The PDK used here is IHP SG13G2 with a modified .lib file: the timing, capacitance and power values were changed, while the .lef, .gds and wire RC files are unchanged. All results below are for the modified .lib, and differ from what the original PDK gives.

==> src/rtl/const_mem_arbiter.sv <==
// rtl/const_mem_arbiter.sv - constant-ROM arbiter for three requesters plus write-priority sample-RAM port arbiter
// Optional: define CONST_ARB_ROUND_ROBIN_EN for round-robin ROM arbitration (default fixed priority 0 > 1 > 2).
module const_mem_arbiter #(
   parameter int ADDR_W = 10,
   parameter int DATA_W = 16
) (
   input  logic              clock,
   input  logic              reset,
   input  logic [2:0]        Req_I,
   input  logic [ADDR_W-1:0] Addr0_I,
   input  logic [ADDR_W-1:0] Addr1_I,
   input  logic [ADDR_W-1:0] Addr2_I,
   output logic [2:0]        Grant_O,
   output logic [2:0]        Valid_O,
   output logic [DATA_W-1:0] Data_O,
   output logic              ROM_Enable_O,
   output logic [ADDR_W-1:0] ROM_Address_O,
   input  logic [DATA_W-1:0] ROM_Data_I,
   input  logic              Wr_Req_I,
   input  logic [ADDR_W-1:0] Wr_Addr_I,
   input  logic [DATA_W-1:0] Wr_Data_I,
   output logic              Wr_Grant_O,
   input  logic              Rd_Req_I,
   input  logic [ADDR_W-1:0] Rd_Addr_I,
   output logic              Rd_Grant_O,
   output logic              Rd_Valid_O,
   output logic [DATA_W-1:0] Rd_Data_O,
   output logic [ADDR_W-1:0] RAM_Address_O,
   output logic              RAM_Wen_O,
   output logic [DATA_W-1:0] RAM_Data_O,
   input  logic [DATA_W-1:0] RAM_Data_I
);

   logic [2:0]        grant_d, grant_q, tag1_q, valid_q;
   logic [ADDR_W-1:0] rom_addr_d, rom_addr_q;
   logic [DATA_W-1:0] data_q;
   logic              rom_en_q;
`ifdef CONST_ARB_ROUND_ROBIN_EN
   logic [1:0]        rr_ptr_d, rr_ptr_q;
`endif

   logic              wr_grant_d, rd_grant_d, wr_grant_q, rd_grant_q;
   logic              ram_wen_q, rd_tag1_q, rd_valid_q;
   logic [ADDR_W-1:0] ram_addr_d, ram_addr_q;
   logic [DATA_W-1:0] ram_wdata_d, ram_wdata_q, rd_data_q;

   always_comb begin
      grant_d = 3'b000;
`ifdef CONST_ARB_ROUND_ROBIN_EN
      rr_ptr_d = rr_ptr_q;
      case (rr_ptr_q)
         2'd1:    grant_d = Req_I[1] ? 3'b010 : (Req_I[2] ? 3'b100 : (Req_I[0] ? 3'b001 : 3'b000));
         2'd2:    grant_d = Req_I[2] ? 3'b100 : (Req_I[0] ? 3'b001 : (Req_I[1] ? 3'b010 : 3'b000));
         default: grant_d = Req_I[0] ? 3'b001 : (Req_I[1] ? 3'b010 : (Req_I[2] ? 3'b100 : 3'b000));
      endcase
      // Priority restarts just after the requester that won.
      if (grant_d[0])      rr_ptr_d = 2'd1;
      else if (grant_d[1]) rr_ptr_d = 2'd2;
      else if (grant_d[2]) rr_ptr_d = 2'd0;
`else
      grant_d = Req_I[0] ? 3'b001 : (Req_I[1] ? 3'b010 : (Req_I[2] ? 3'b100 : 3'b000));
`endif
      rom_addr_d = rom_addr_q;
      if (grant_d[0])      rom_addr_d = Addr0_I;
      else if (grant_d[1]) rom_addr_d = Addr1_I;
      else if (grant_d[2]) rom_addr_d = Addr2_I;
   end

   // A read losing to a write is not latched; the requester keeps Rd_Req_I up until granted.
   always_comb begin
      wr_grant_d  = Wr_Req_I;
      rd_grant_d  = Rd_Req_I & ~Wr_Req_I;
      ram_addr_d  = ram_addr_q;
      ram_wdata_d = ram_wdata_q;
      if (wr_grant_d) begin
         ram_addr_d  = Wr_Addr_I;
         ram_wdata_d = Wr_Data_I;
      end else if (rd_grant_d) begin
         ram_addr_d  = Rd_Addr_I;
      end
   end

   always_ff @(posedge clock) begin
      if (reset) begin
         grant_q     <= '0;
         tag1_q      <= '0;
         valid_q     <= '0;
         rom_en_q    <= 1'b0;
         rom_addr_q  <= '0;
         data_q      <= '0;
`ifdef CONST_ARB_ROUND_ROBIN_EN
         rr_ptr_q    <= 2'd0;
`endif
         wr_grant_q  <= 1'b0;
         rd_grant_q  <= 1'b0;
         ram_wen_q   <= 1'b0;
         ram_addr_q  <= '0;
         ram_wdata_q <= '0;
         rd_tag1_q   <= 1'b0;
         rd_valid_q  <= 1'b0;
         rd_data_q   <= '0;
      end else begin
         grant_q     <= grant_d;
         rom_en_q    <= |grant_d;
         rom_addr_q  <= rom_addr_d;
         tag1_q      <= grant_q;
         valid_q     <= tag1_q;
         if (|tag1_q) data_q <= ROM_Data_I;
`ifdef CONST_ARB_ROUND_ROBIN_EN
         rr_ptr_q    <= rr_ptr_d;
`endif
         wr_grant_q  <= wr_grant_d;
         rd_grant_q  <= rd_grant_d;
         ram_wen_q   <= wr_grant_d;
         ram_addr_q  <= ram_addr_d;
         ram_wdata_q <= ram_wdata_d;
         rd_tag1_q   <= rd_grant_q;
         rd_valid_q  <= rd_tag1_q;
         if (rd_tag1_q) rd_data_q <= RAM_Data_I;
      end
   end

   assign Grant_O       = grant_q;
   assign Valid_O       = valid_q;
   assign Data_O        = data_q;
   assign ROM_Enable_O  = rom_en_q;
   assign ROM_Address_O = rom_addr_q;
   assign Wr_Grant_O    = wr_grant_q;
   assign Rd_Grant_O    = rd_grant_q;
   assign Rd_Valid_O    = rd_valid_q;
   assign Rd_Data_O     = rd_data_q;
   assign RAM_Address_O = ram_addr_q;
   assign RAM_Wen_O     = ram_wen_q;
   assign RAM_Data_O    = ram_wdata_q;

endmodule

==> config.mk <==
export PLATFORM = ihp-sg13g2
export DESIGN_NAME = const_mem_arbiter
export DESIGN_NICKNAME = d
export VERILOG_FILES = /design/src/rtl/const_mem_arbiter.sv
export SDC_FILE = /design/constraint.sdc
export NUM_CORES = 1
export LEC_CHECK = 0
export ABC_AREA = 1
export ABC_CLOCK_PERIOD_IN_PS = 900
export CAP_MARGIN = 10
export CORE_MARGIN = 25
export CORE_UTILIZATION = 55
export CTS_CLUSTER_SIZE = 7
export DETAILED_ROUTE_END_ITERATION = 10
export DONT_BUFFER_PORTS = 1
export LIB_FILES = /design/modified/sg13g2_stdcell_typ_1p20V_25C.lib
export PLACE_DENSITY = 0.78
export SETUP_SLACK_MARGIN = 0.1
export SYNTH_ARGS = -nofsm -noshare
export SYNTH_HDL_FRONTEND = slang
export SYNTH_SLANG_ARGS = --single-unit
==> constraint.sdc <==
create_clock -name clock -period 0.9 [get_ports clock]
set_clock_uncertainty 0.2 [all_clocks]
set_input_delay 0.09 -clock clock [delete_from_list [all_inputs] [get_ports clock]]
set_output_delay 0.09 -clock clock [all_outputs]
set_load 0.02 [all_outputs]
==> ihp-sg13g2_excerpts/config.mk <==
# From ihp-sg13g2/config.mk (excerpt)
# A value set with ?= is a default, which the design's own settings replace.
export DONT_USE_CELLS += \
sg13g2_lgcp_1 \
sg13g2_sighold \
sg13g2_slgcp_1 \
sg13g2_dfrbp_2
export IO_PLACER_V ?= Metal2
export IO_PLACER_H ?= Metal3
export MIN_ROUTING_LAYER    ?= Metal2
export MAX_ROUTING_LAYER    ?= Metal5
==> ihp-sg13g2_excerpts/tech.lef <==
# From ihp-sg13g2/lef/sg13g2_tech.lef (excerpt)
LAYER Metal1
  TYPE ROUTING ;
  DIRECTION HORIZONTAL ;
  PITCH 0.42 ;
  WIDTH 0.16 ;
END Metal1
LAYER Metal2
  TYPE ROUTING ;
  DIRECTION VERTICAL ;
  PITCH 0.48 ;
  WIDTH 0.20 ;
END Metal2
LAYER Metal3
  TYPE ROUTING ;
  DIRECTION HORIZONTAL ;
  PITCH 0.42 ;
  WIDTH 0.20 ;
END Metal3
LAYER Metal4
  TYPE ROUTING ;
  DIRECTION VERTICAL ;
  PITCH 0.48 ;
  WIDTH 0.20 ;
END Metal4
LAYER Metal5
  TYPE ROUTING ;
  DIRECTION HORIZONTAL ;
  PITCH 0.42 ;
  WIDTH 0.20 ;
END Metal5
# From ihp-sg13g2/lef/sg13g2_stdcell.lef (excerpt)
SITE CoreSite
  CLASS CORE ;
  SIZE 0.48 BY 3.78 ;
END CoreSite
==> ihp-sg13g2_excerpts/setRC.tcl <==
# From ihp-sg13g2/setRC.tcl (excerpt)
# Resistance in kohm and capacitance in pF, per um of wire. Final timing uses extracted values instead.
set_layer_rc -layer Metal2 -resistance 2.53519E-03 -capacitance 1.69121E-04
set_layer_rc -layer Metal3 -resistance 1.54329E-03 -capacitance 1.82832E-04
set_layer_rc -layer Metal4 -resistance 6.31424E-04 -capacitance 1.66454E-04
set_layer_rc -layer Metal5 -resistance 6.84051E-04 -capacitance 8.57431E-05
set_wire_rc -signal -resistance 2.07259E-03 -capacitance 1.73072E-04
set_wire_rc -clock -resistance 2.48603E-03 -capacitance 1.44812E-04
==> ihp-sg13g2_excerpts/modified/cells.lib <==
/* modified .lib (not the original values) */
/* Excerpt of the modified library that the flow read. Cells: for some kinds of gate, the type with
   the most instances after synthesis. Some cells of the worst setup path after synthesis are
   included. Some of that path's arcs have their delay table, with only the index points near the
   path's slews and loads. The other tables are samples, cut to their first index points. Everything
   else is left out. */
/* /design/modified/sg13g2_stdcell_typ_1p20V_25C.lib (modified) */
library (sg13g2_stdcell_typ_1p20V_25C) {
  delay_model : table_lookup;
  capacitive_load_unit (1,pf);
  leakage_power_unit : "1pW";
  time_unit : "1ns";
  voltage_unit : "1V";
  nom_voltage : 1.2;
  power_lut_template (POWER_7x7ds1) {
    variable_1 : input_transition_time;
    variable_2 : total_output_net_capacitance;
  }
  lu_table_template (TIMING_DELAY_7x7ds1) {
    variable_1 : input_net_transition;
    variable_2 : total_output_net_capacitance;
  }
  power_lut_template (passive_POWER_7x1ds1) {
    variable_1 : input_transition_time;
  }
  cell (sg13g2_a21oi_1) {
    area : 9.072;
    cell_leakage_power : 68.6862;
    pin (Y) {
      direction : "output";
      function : "!((A1*A2)+B1)";
      timing () {
        related_pin : "A1";
        timing_sense : negative_unate;
        timing_type : combinational;
        cell_rise (TIMING_DELAY_7x7ds1) {
          index_1 ("0.0186, 0.0966, 0.174");
          index_2 ("0.001, 0.0234, 0.039");
          values ( \
            "0.0675507, 0.257332, 0.38698", \
            "0.104613, 0.304073, 0.434331", \
            "0.124901, 0.343371, 0.475286" \
          );
        }
      }
    }
    pin (A1) {
      direction : "input";
      capacitance : 0.00298378;
      rise_capacitance : 0.00295606;
      fall_capacitance : 0.0030115;
    }
    pin (A2) {
      direction : "input";
      capacitance : 0.003019;
      rise_capacitance : 0.00306486;
      fall_capacitance : 0.00297313;
    }
    pin (B1) {
      direction : "input";
      capacitance : 0.00284951;
      rise_capacitance : 0.00291931;
      fall_capacitance : 0.00277971;
    }
  }
  cell (sg13g2_and2_1) {
    area : 9.072;
    cell_leakage_power : 93.5748;
    pin (X) {
      direction : "output";
      function : "(A*B)";
      timing () {
        related_pin : "A";
        timing_sense : positive_unate;
        timing_type : combinational;
        cell_rise (TIMING_DELAY_7x7ds1) {
          index_1 ("0.0186, 0.0966");
          index_2 ("0.001, 0.0234");
          values ( \
            "0.0629826, 0.128328", \
            "0.0935628, 0.159833" \
          );
        }
      }
    }
    pin (A) {
      direction : "input";
      capacitance : 0.00241543;
      rise_capacitance : 0.00241715;
      fall_capacitance : 0.0024137;
    }
    pin (B) {
      direction : "input";
      capacitance : 0.00240931;
      rise_capacitance : 0.00246002;
      fall_capacitance : 0.0023586;
    }
  }
  cell (sg13g2_buf_2) {
    area : 9.072;
    cell_leakage_power : 96.2189;
    pin (X) {
      direction : "output";
      function : "A";
    }
    pin (A) {
      direction : "input";
      capacitance : 0.00280261;
      rise_capacitance : 0.00284941;
      fall_capacitance : 0.00275581;
    }
  }
  cell (sg13g2_buf_8) {
    area : 23.5872;
    pin (X) {
      direction : "output";
      function : "A";
      timing () {
        related_pin : "A";
        timing_sense : positive_unate;
        timing_type : combinational;
        cell_rise (TIMING_DELAY_7x7ds1) {
          index_1 ("0.174, 0.3294, 0.6408");
          index_2 ("0.001, 0.1872, 0.312");
          values ( \
            "0.117093, 0.192313, 0.235501", \
            "0.152306, 0.231944, 0.274782", \
            "0.200855, 0.289954, 0.332096" \
          );
        }
      }
    }
    pin (A) {
      direction : "input";
      capacitance : 0.00916538;
      rise_capacitance : 0.00931847;
      fall_capacitance : 0.00901231;
    }
  }
  cell (sg13g2_dfrbpq_1) {
    area : 48.9888;
    cell_leakage_power : 367.572;
    pin (Q) {
      direction : "output";
      function : "IQ";
      timing () {
        related_pin : "CLK";
        timing_sense : non_unate;
        timing_type : rising_edge;
        cell_fall (TIMING_DELAY_7x7ds1) {
          index_1 ("0.0186, 0.0966");
          index_2 ("0.001, 0.0234");
          values ( \
            "0.135771, 0.184024", \
            "0.168867, 0.217231" \
          );
        }
      }
    }
    pin (CLK) {
      direction : "input";
      capacitance : 0.00274198;
      rise_capacitance : 0.00293966;
      fall_capacitance : 0.00251136;
      internal_power () {
        rise_power (passive_POWER_7x1ds1) {
          index_1 ("0.0186, 0.0966");
          values ( \
            "0.0162388, 0.0156709" \
          );
        }
      }
    }
    pin (D) {
      direction : "input";
      capacitance : 0.00140542;
      rise_capacitance : 0.00139543;
      fall_capacitance : 0.00141542;
    }
    pin (RESET_B) {
      direction : "input";
      capacitance : 0.00503579;
      rise_capacitance : 0.00504562;
      fall_capacitance : 0.0050276;
    }
    ff (IQ,IQN) {
      clear : "RESET_B'";
      clocked_on : "CLK";
      next_state : "D";
    }
  }
  cell (sg13g2_inv_1) {
    area : 5.4432;
    cell_leakage_power : 33.3917;
    pin (Y) {
      direction : "output";
      function : "!(A)";
      timing () {
        related_pin : "A";
        timing_sense : negative_unate;
        timing_type : combinational;
        cell_rise (TIMING_DELAY_7x7ds1) {
          index_1 ("0.0186, 0.0966");
          index_2 ("0.001, 0.0234, 0.039");
          values ( \
            "0.0199478, 0.08235, 0.124293", \
            "0.0386384, 0.123558, 0.167172" \
          );
        }
      }
    }
    pin (A) {
      direction : "input";
      capacitance : 0.00361299;
      rise_capacitance : 0.00367819;
      fall_capacitance : 0.00354779;
    }
  }
  cell (sg13g2_nand2_1) {
    area : 7.2576;
    cell_leakage_power : 60.1217;
    pin (Y) {
      direction : "output";
      function : "!(A*B)";
      timing () {
        related_pin : "A";
        timing_sense : negative_unate;
        timing_type : combinational;
        cell_rise (TIMING_DELAY_7x7ds1) {
          index_1 ("0.0186, 0.0966, 0.174");
          index_2 ("0.001, 0.0234");
          values ( \
            "0.0281703, 0.107707", \
            "0.0541949, 0.160596", \
            "0.0671823, 0.202502" \
          );
        }
      }
      internal_power () {
        related_pin : "B";
        rise_power (POWER_7x7ds1) {
          index_1 ("0.0186, 0.0966");
          index_2 ("0.001, 0.0234, 0.039");
          values ( \
            "0.00328004, 0.00352812, 0.00348662", \
            "0.00302352, 0.00329922, 0.00330796" \
          );
        }
      }
    }
    pin (A) {
      direction : "input";
      capacitance : 0.00363627;
      rise_capacitance : 0.00368883;
      fall_capacitance : 0.00358372;
    }
    pin (B) {
      direction : "input";
      capacitance : 0.00375243;
      rise_capacitance : 0.003901;
      fall_capacitance : 0.00360385;
    }
  }
  cell (sg13g2_nor2_1) {
    area : 7.2576;
    cell_leakage_power : 47.2664;
    pin (Y) {
      direction : "output";
      function : "!(A+B)";
      timing () {
        related_pin : "B";
        timing_sense : negative_unate;
        timing_type : combinational;
        cell_fall (TIMING_DELAY_7x7ds1) {
          index_1 ("0.0186, 0.0966");
          index_2 ("0.001, 0.0234");
          values ( \
            "0.0298366, 0.100287", \
            "0.0587472, 0.162902" \
          );
        }
      }
      internal_power () {
        related_pin : "B";
        rise_power (POWER_7x7ds1) {
          index_1 ("0.0186, 0.0966, 0.174");
          index_2 ("0.001, 0.0234, 0.039");
          values ( \
            "0.00208262, 0.00247215, 0.00247449", \
            "0.00200484, 0.002236, 0.00226911", \
            "0.00214851, 0.00221537, 0.00223312" \
          );
        }
      }
    }
    pin (A) {
      direction : "input";
      capacitance : 0.0026758;
      rise_capacitance : 0.00265072;
      fall_capacitance : 0.00270088;
    }
    pin (B) {
      direction : "input";
      capacitance : 0.00256877;
      rise_capacitance : 0.00263364;
      fall_capacitance : 0.0025039;
    }
  }
  cell (sg13g2_nor3_2) {
    area : 16.3296;
    pin (Y) {
      direction : "output";
      function : "!(A+B+C)";
      timing () {
        related_pin : "A";
        timing_sense : negative_unate;
        timing_type : combinational;
        cell_rise (TIMING_DELAY_7x7ds1) {
          index_1 ("0.0186, 0.0966");
          index_2 ("0.001, 0.0468");
          values ( \
            "0.0949557, 0.373338", \
            "0.129051, 0.410545" \
          );
        }
      }
      timing () {
        related_pin : "C";
        timing_sense : negative_unate;
        timing_type : combinational;
        cell_rise (TIMING_DELAY_7x7ds1) {
          index_1 ("0.0186, 0.0966");
          index_2 ("0.001, 0.0468");
          values ( \
            "0.0629651, 0.344795", \
            "0.0945573, 0.384661" \
          );
        }
      }
    }
    pin (A) {
      direction : "input";
      capacitance : 0.00506853;
      rise_capacitance : 0.00501064;
      fall_capacitance : 0.00512641;
    }
    pin (B) {
      direction : "input";
      capacitance : 0.00506158;
      rise_capacitance : 0.00506013;
      fall_capacitance : 0.00506303;
    }
    pin (C) {
      direction : "input";
      capacitance : 0.00490323;
      rise_capacitance : 0.00505397;
      fall_capacitance : 0.00475248;
    }
  }
  cell (sg13g2_o21ai_1) {
    area : 9.072;
    cell_leakage_power : 87.3816;
    pin (Y) {
      direction : "output";
      function : "!((A1+A2)*B1)";
      timing () {
        related_pin : "A1";
        timing_sense : negative_unate;
        timing_type : combinational;
        cell_rise (TIMING_DELAY_7x7ds1) {
          index_1 ("0.0186, 0.0966");
          index_2 ("0.001, 0.0234, 0.039");
          values ( \
            "0.0768677, 0.257171, 0.380632", \
            "0.109651, 0.294437, 0.418223" \
          );
        }
      }
    }
    pin (A1) {
      direction : "input";
      capacitance : 0.00445045;
      rise_capacitance : 0.00457272;
      fall_capacitance : 0.00432817;
    }
    pin (A2) {
      direction : "input";
      capacitance : 0.00440959;
      rise_capacitance : 0.00465635;
      fall_capacitance : 0.00416283;
    }
    pin (B1) {
      direction : "input";
      capacitance : 0.00423671;
      rise_capacitance : 0.0043555;
      fall_capacitance : 0.00411792;
    }
  }
  cell (sg13g2_tiehi) {
    area : 7.2576;
    cell_leakage_power : 37.1623;
    pin (L_HI) {
      direction : "output";
      function : "1";
    }
  }
}
# results with the modified .lib
; After elaboration in Yosys (flattened, before gate mapping)
; Cells that the tools add are included.
[classes]
add_sub_neg = 0
n_mul = 0
n_div = 0
order_cmp = 0
eq_ne = 0
shifts = 0
mux = 8
bitwise = 2
reduce_logical = 4
[ops]
columns = operator, count
row1 = 10-bit two-way mux, 5
row2 = 3-bit two-way mux, 3
row3 = 3-bit OR reduction, 2
row4 = 3-bit nonzero test, 1
row5 = 2-bit nonzero test, 1
row6 = 1-bit AND, 1
row7 = 1-bit NOT, 1
[word_totals]
reg_bits = 82
latchBits = 0
mem_bits_rw = 0
mem_bits_ro = 0
inputBits = 105
output_inout_bits = 79
word_cells = 27
memories = 0

; Logic depth before layout (Yosys ltp)
[depth]
ltp_word = 6
depth_mapped = 6
depth_no_buf = 5

; Worst setup path before layout
; OpenSTA, ideal clock, no wires.
[synth_timing]
path_type = register -> register
from = register tag1_q[0]
to = register data_q[10] (netlist: Data_O[10])
setup_time_ns = 0.117
arrival_time_ns = 0.666
required_time_ns = 0.583
setup_slack_ns = -0.083
path_stages_with_launch = 5
n_path_buf = 1
period_less_slack_ns = 0.983
cell_sequence = dfrbpq_1 > nor3_2 > buf_8 > nor2_1 > nor3_2
[synth_between]
elab_chain_len = 1
[synth_lines]
columns = element, line_no
row1 = "start, declared", 34  ; logic [2:0] grant_d, grant_q, tag1_q, valid_q;
row2 = "start signal, assigned", 106  ; tag1_q <= grant_q;
row3 = 3-bit OR reduction, 108  ; if (|tag1_q) data_q <= ROM_Data_I;
row4 = "end signal, assigned", 108
row5 = "end, declared", 36  ; logic [DATA_W-1:0] data_q;
; No other way between the ends.
; A chain may end at the register's enable or synchronous reset.

; Worst setup path after layout
[layout_timing]
from = register tag1_q[0]
to = register data_q[9] (netlist: Data_O[9])
; The elaborated chain is that of the path after synthesis.

; Cells and area after synthesis, for the excerpt's cell types
[synth_cells_by_type]
columns = lib_cell, count, area_um2
row1 = dfrbpq_1, 82, 4017.1
row2 = nand2_1, 71, 515.3
row3 = nor2_1, 54, 391.9
row4 = inv_1, 42, 228.6
row5 = o21ai_1, 36, 326.6
row6 = a21oi_1, 32, 290.3
row7 = and2_1, 19, 172.4
row8 = buf_2, 12, 108.9
row9 = nor3_2, 11, 179.6
row10 = buf_8, 2, 47.2
row11 = tiehi, 1, 7.3
row12 = other types (9), 57, 557.0
row13 = total, 419, 6842.1

; Cell delays on the worst setup path before layout
; OpenSTA, ideal clock, no wires.
[synth_launch]
path_type = register -> register
launch_clk_at_ns = 0.0000
[synth_path_arcs]
columns = lib_cell, pins, edge_in_out, input_transition_ns, fanout, output_load_pF, cell_delay_ns
row1 = dfrbpq_1, CLK to Q, rise to fall, 0.0000, 3, 0.0102, 0.1477
row2 = nor3_2, A to Y, fall to rise, 0.0359, 7, 0.0251, 0.2495
row3 = buf_8, A to X, rise to rise, 0.2600, 10, 0.0263, 0.1471
row4 = nor2_1, B to Y, rise to fall, 0.0373, 1, 0.0048, 0.0499
row5 = nor3_2, C to Y, fall to rise, 0.0352, 1, 0.0014, 0.0721
[synth_capture]
arrival_time_ns = 0.6663
required_time_ns = 0.5829
setup_slack_ns = -0.0835

# results with the modified .lib
==> impl_metrics.tcl <==
set metrics [dict create \
    status "complete, but fails checks" \
    violations "hold timing, fanout limit, setup timing" \
    viasPerCell 5.72 \
    period_share 1.24 \
    setup.worst_path.class "flop to flop" \
    avgSynthCellArea_um2 16.3 \
    wl_per_cell_um 32.0 \
    drt_iter0_markers 406 \
    r2r_slack_ns -0.21 \
    wl_metal3_mm 8.01 \
    tritoncts "done" \
    grt_pass1_wl_mm 30.3 \
    setup_violations 47 \
    power.density_nw_per_um2 1200 \
    worst_slew_pin_slew_ns 0.200 \
    n_antenna_cell 0 \
    grt_pass1_vias 3741 \
    worstPathArrival_ns 1.11 \
    rsz0062_at_grt "yes" \
    place.gp.congestion 0.568 \
    whs_ns -0.378 \
    routedLengthmetal2_mm 12.6 \
    mostFrequentLayoutCell "dlygate4sd3_1" \
    cts_root_buffer "buf_4" \
    cts_htree_levels 4 \
    antenna_found_initial 0 \
    crit_path_end_kind "flop" \
    cp_max_fo 5 \
    synthCells 419 \
    postPlaceCellArea_um2 7840 \
    power.total_mw 13.1 \
    die_area_um2 26100 \
    route.detailed.drc 0 \
    clock_latency_ns 0.33 \
    area_growth_pct 59.8 \
    die_w_um 162 \
    rows 29 \
    slew_headroom 0.920 \
    ys_seq_area_frac 0.587 \
    instances_no_fill 694 \
    dr_total_vias 3967 \
    p_leak_nw 126 \
    grt_max_degree 47 \
    drive_above_1_share 0.327 \
    ys_seq_elements 82 \
    most-common-layout-cells "83 x dlygate4sd3_1, 82 x tiehi, 79 x dfrbpq_2, 63 x nand2_1, 62 x buf_8" \
    cp_data_required_time_ns 0.90 \
    first_pass_iters 5 \
    cts_buffer_depth 2 \
    final_area_um2 10900 \
    gr-total-overflow 0 \
    syn_area_um2 6840 \
    postLayoutSetupSlackWorst_ns -0.214 \
    finalCriticalPeriod_ns 1.11 \
    cts_sinks 82 \
    coreArea_um2 12200 \
    io_buffer_count 0 \
    io_pins 184 \
    fmax_ghz 0.898 \
    drv_cap 0 \
    start_util 0.563 \
    wl_metal4_mm 1.51 \
    hp-class "input port to flop" \
    antenna_left 0 \
    setup.worst_path.start_class "flop" \
    postRouteWirelength_mm 22.2 \
    synth_cell_types 20 \
    clkSlewWorstSetupHoldPaths_ns 0.03 \
    cts_buffers 17 \
    irDropWorstVdd_mv 17.3 \
    drv_fanout 1 \
    die_height_um 162 \
    grt_use_total 0.107 \
    fill_cells 310 \
    taps 0 \
    drv_slew 0 \
    finalNetCount 787 \
    placed_cells 543 \
    yosys_warnings 1 \
    place_hpwl_mm 12.9 \
    final_hold_viol_count 57 \
]
## metal layers
layer,share of wire,global-route usage
Metal2,0.57,0.303
Metal3,0.36,0.139
Metal4,0.068,0.00781
Metal5,0.0014,0
## report_power, final
part,switching (mW),internal (mW),total [mW]
Combinational,0.478,0.980,1.46
Sequential,0.185,7.69,7.88
Clock,1.02,2.73,3.75
Total,1.68,11.4,13.1
## synth_stat cells
| master | number | area (um^2) |
|---|---|---|
| nand2_2 | 2 | 21.8 |
| and3_1 | 2 | 25.4 |
| nor2_1 | 54 | 392 |
| buf_4 | 1 | 14.5 |
| nor4_1 | 1 | 10.9 |
| tiehi | 1 | 7.26 |
| o21ai_1 | 36 | 327 |
| nor3_1 | 7 | 63.5 |
| nand3b_1 | 10 | 127 |
| buf_1 | 11 | 79.8 |
| buf_8 | 2 | 47.2 |
| nor3_2 | 11 | 180 |
| buf_2 | 12 | 109 |
| nand2_1 | 71 | 515 |
| nor2_2 | 3 | 32.7 |
| inv_1 | 42 | 229 |
| dfrbpq_1 | 82 | 4020 |
| a21oi_1 | 32 | 290 |
| nand3_1 | 20 | 181 |
| and2_1 | 19 | 172 |
## metrics by stage
| step | TNS, ns | util | setup slack, ns |
|---|---|---|---|
| 6_report | -3.86 | 0.900 | -0.214 |
| 5_1_grt | -6.37 | 0.900 | -0.255 |
| 4_1_cts | -2.47 | 0.862 | -0.122 |
| 3_5_place_dp | -2.29 | 0.645 | -0.161 |
| 3_3_place_gp | -1.19 | 0.645 | -0.0737 |
| 2_1_floorplan | -0.960 | - | -0.0828 |
## area by class of cell
class / instances / area, um^2 / share of cell area
tie: 82 / 595 / 0.0544
multi-input combinational: 268 / 2500 / 0.228
inverter: 42 / 229 / 0.0209
sequential: 82 / 4160 / 0.381
clock buffer: 31 / 519 / 0.0475
timing repair buffer: 189 / 2930 / 0.268
## timing repair
| action | 4_1_cts | 5_1_grt |
|---|---|---|
| pin swaps | 19 | 22 |
| gates cloned | 0 | 0 |
| setup buffers | 24 | 13 |
| endpoints found under the hold margin | 82 | 78 |
| hold buffers | 74 | 10 |
| gates resized for setup | 155 | 45 |
| endpoints found under the setup margin | 111 | 130 |
## final timing paths
check / startpoint / end / cells past startpoint
setup / recovery: tag1_q[0] / Data_O[9] / 6
hold / removal: reset / Data_O[4] / 1
setup reg to reg: tag1_q[0] / Data_O[9] / 6
hold reg to reg: tag1_q[0] / Valid_O[0] / 1
## cells by family (layout without fill, tap and decap cells)
family	count (synthesis)	after routing	synth area share
simple gates	200	200	0.252
flops	82	82	0.587
compound gates	68	68	0.0902
buf+inv	68	262	0.0700
other cells	1	82	0.00106
## sequential cells by signal (all words and copies together) (netlist names)
signal and count:
rd_tag1_q 1, RAM_Data_O 16, RAM_Address_O 10, Valid_O 3, Rd_Valid_O 1, RAM_Wen_O 1
ROM_Enable_O 1, Rd_Grant_O 1, Rd_Data_O 16, Data_O 16, Grant_O 3, tag1_q 3
ROM_Address_O 10
## critical path, cell delays in order (launching register included)
cell      delay [ns]
dfrbpq_2        0.17
buf_1           0.07
nor3_2          0.10
buf_4           0.15
buf_8           0.08
nor2_1          0.08
nor3_2          0.14
Note: power is estimated with default switching activity, not from simulation.
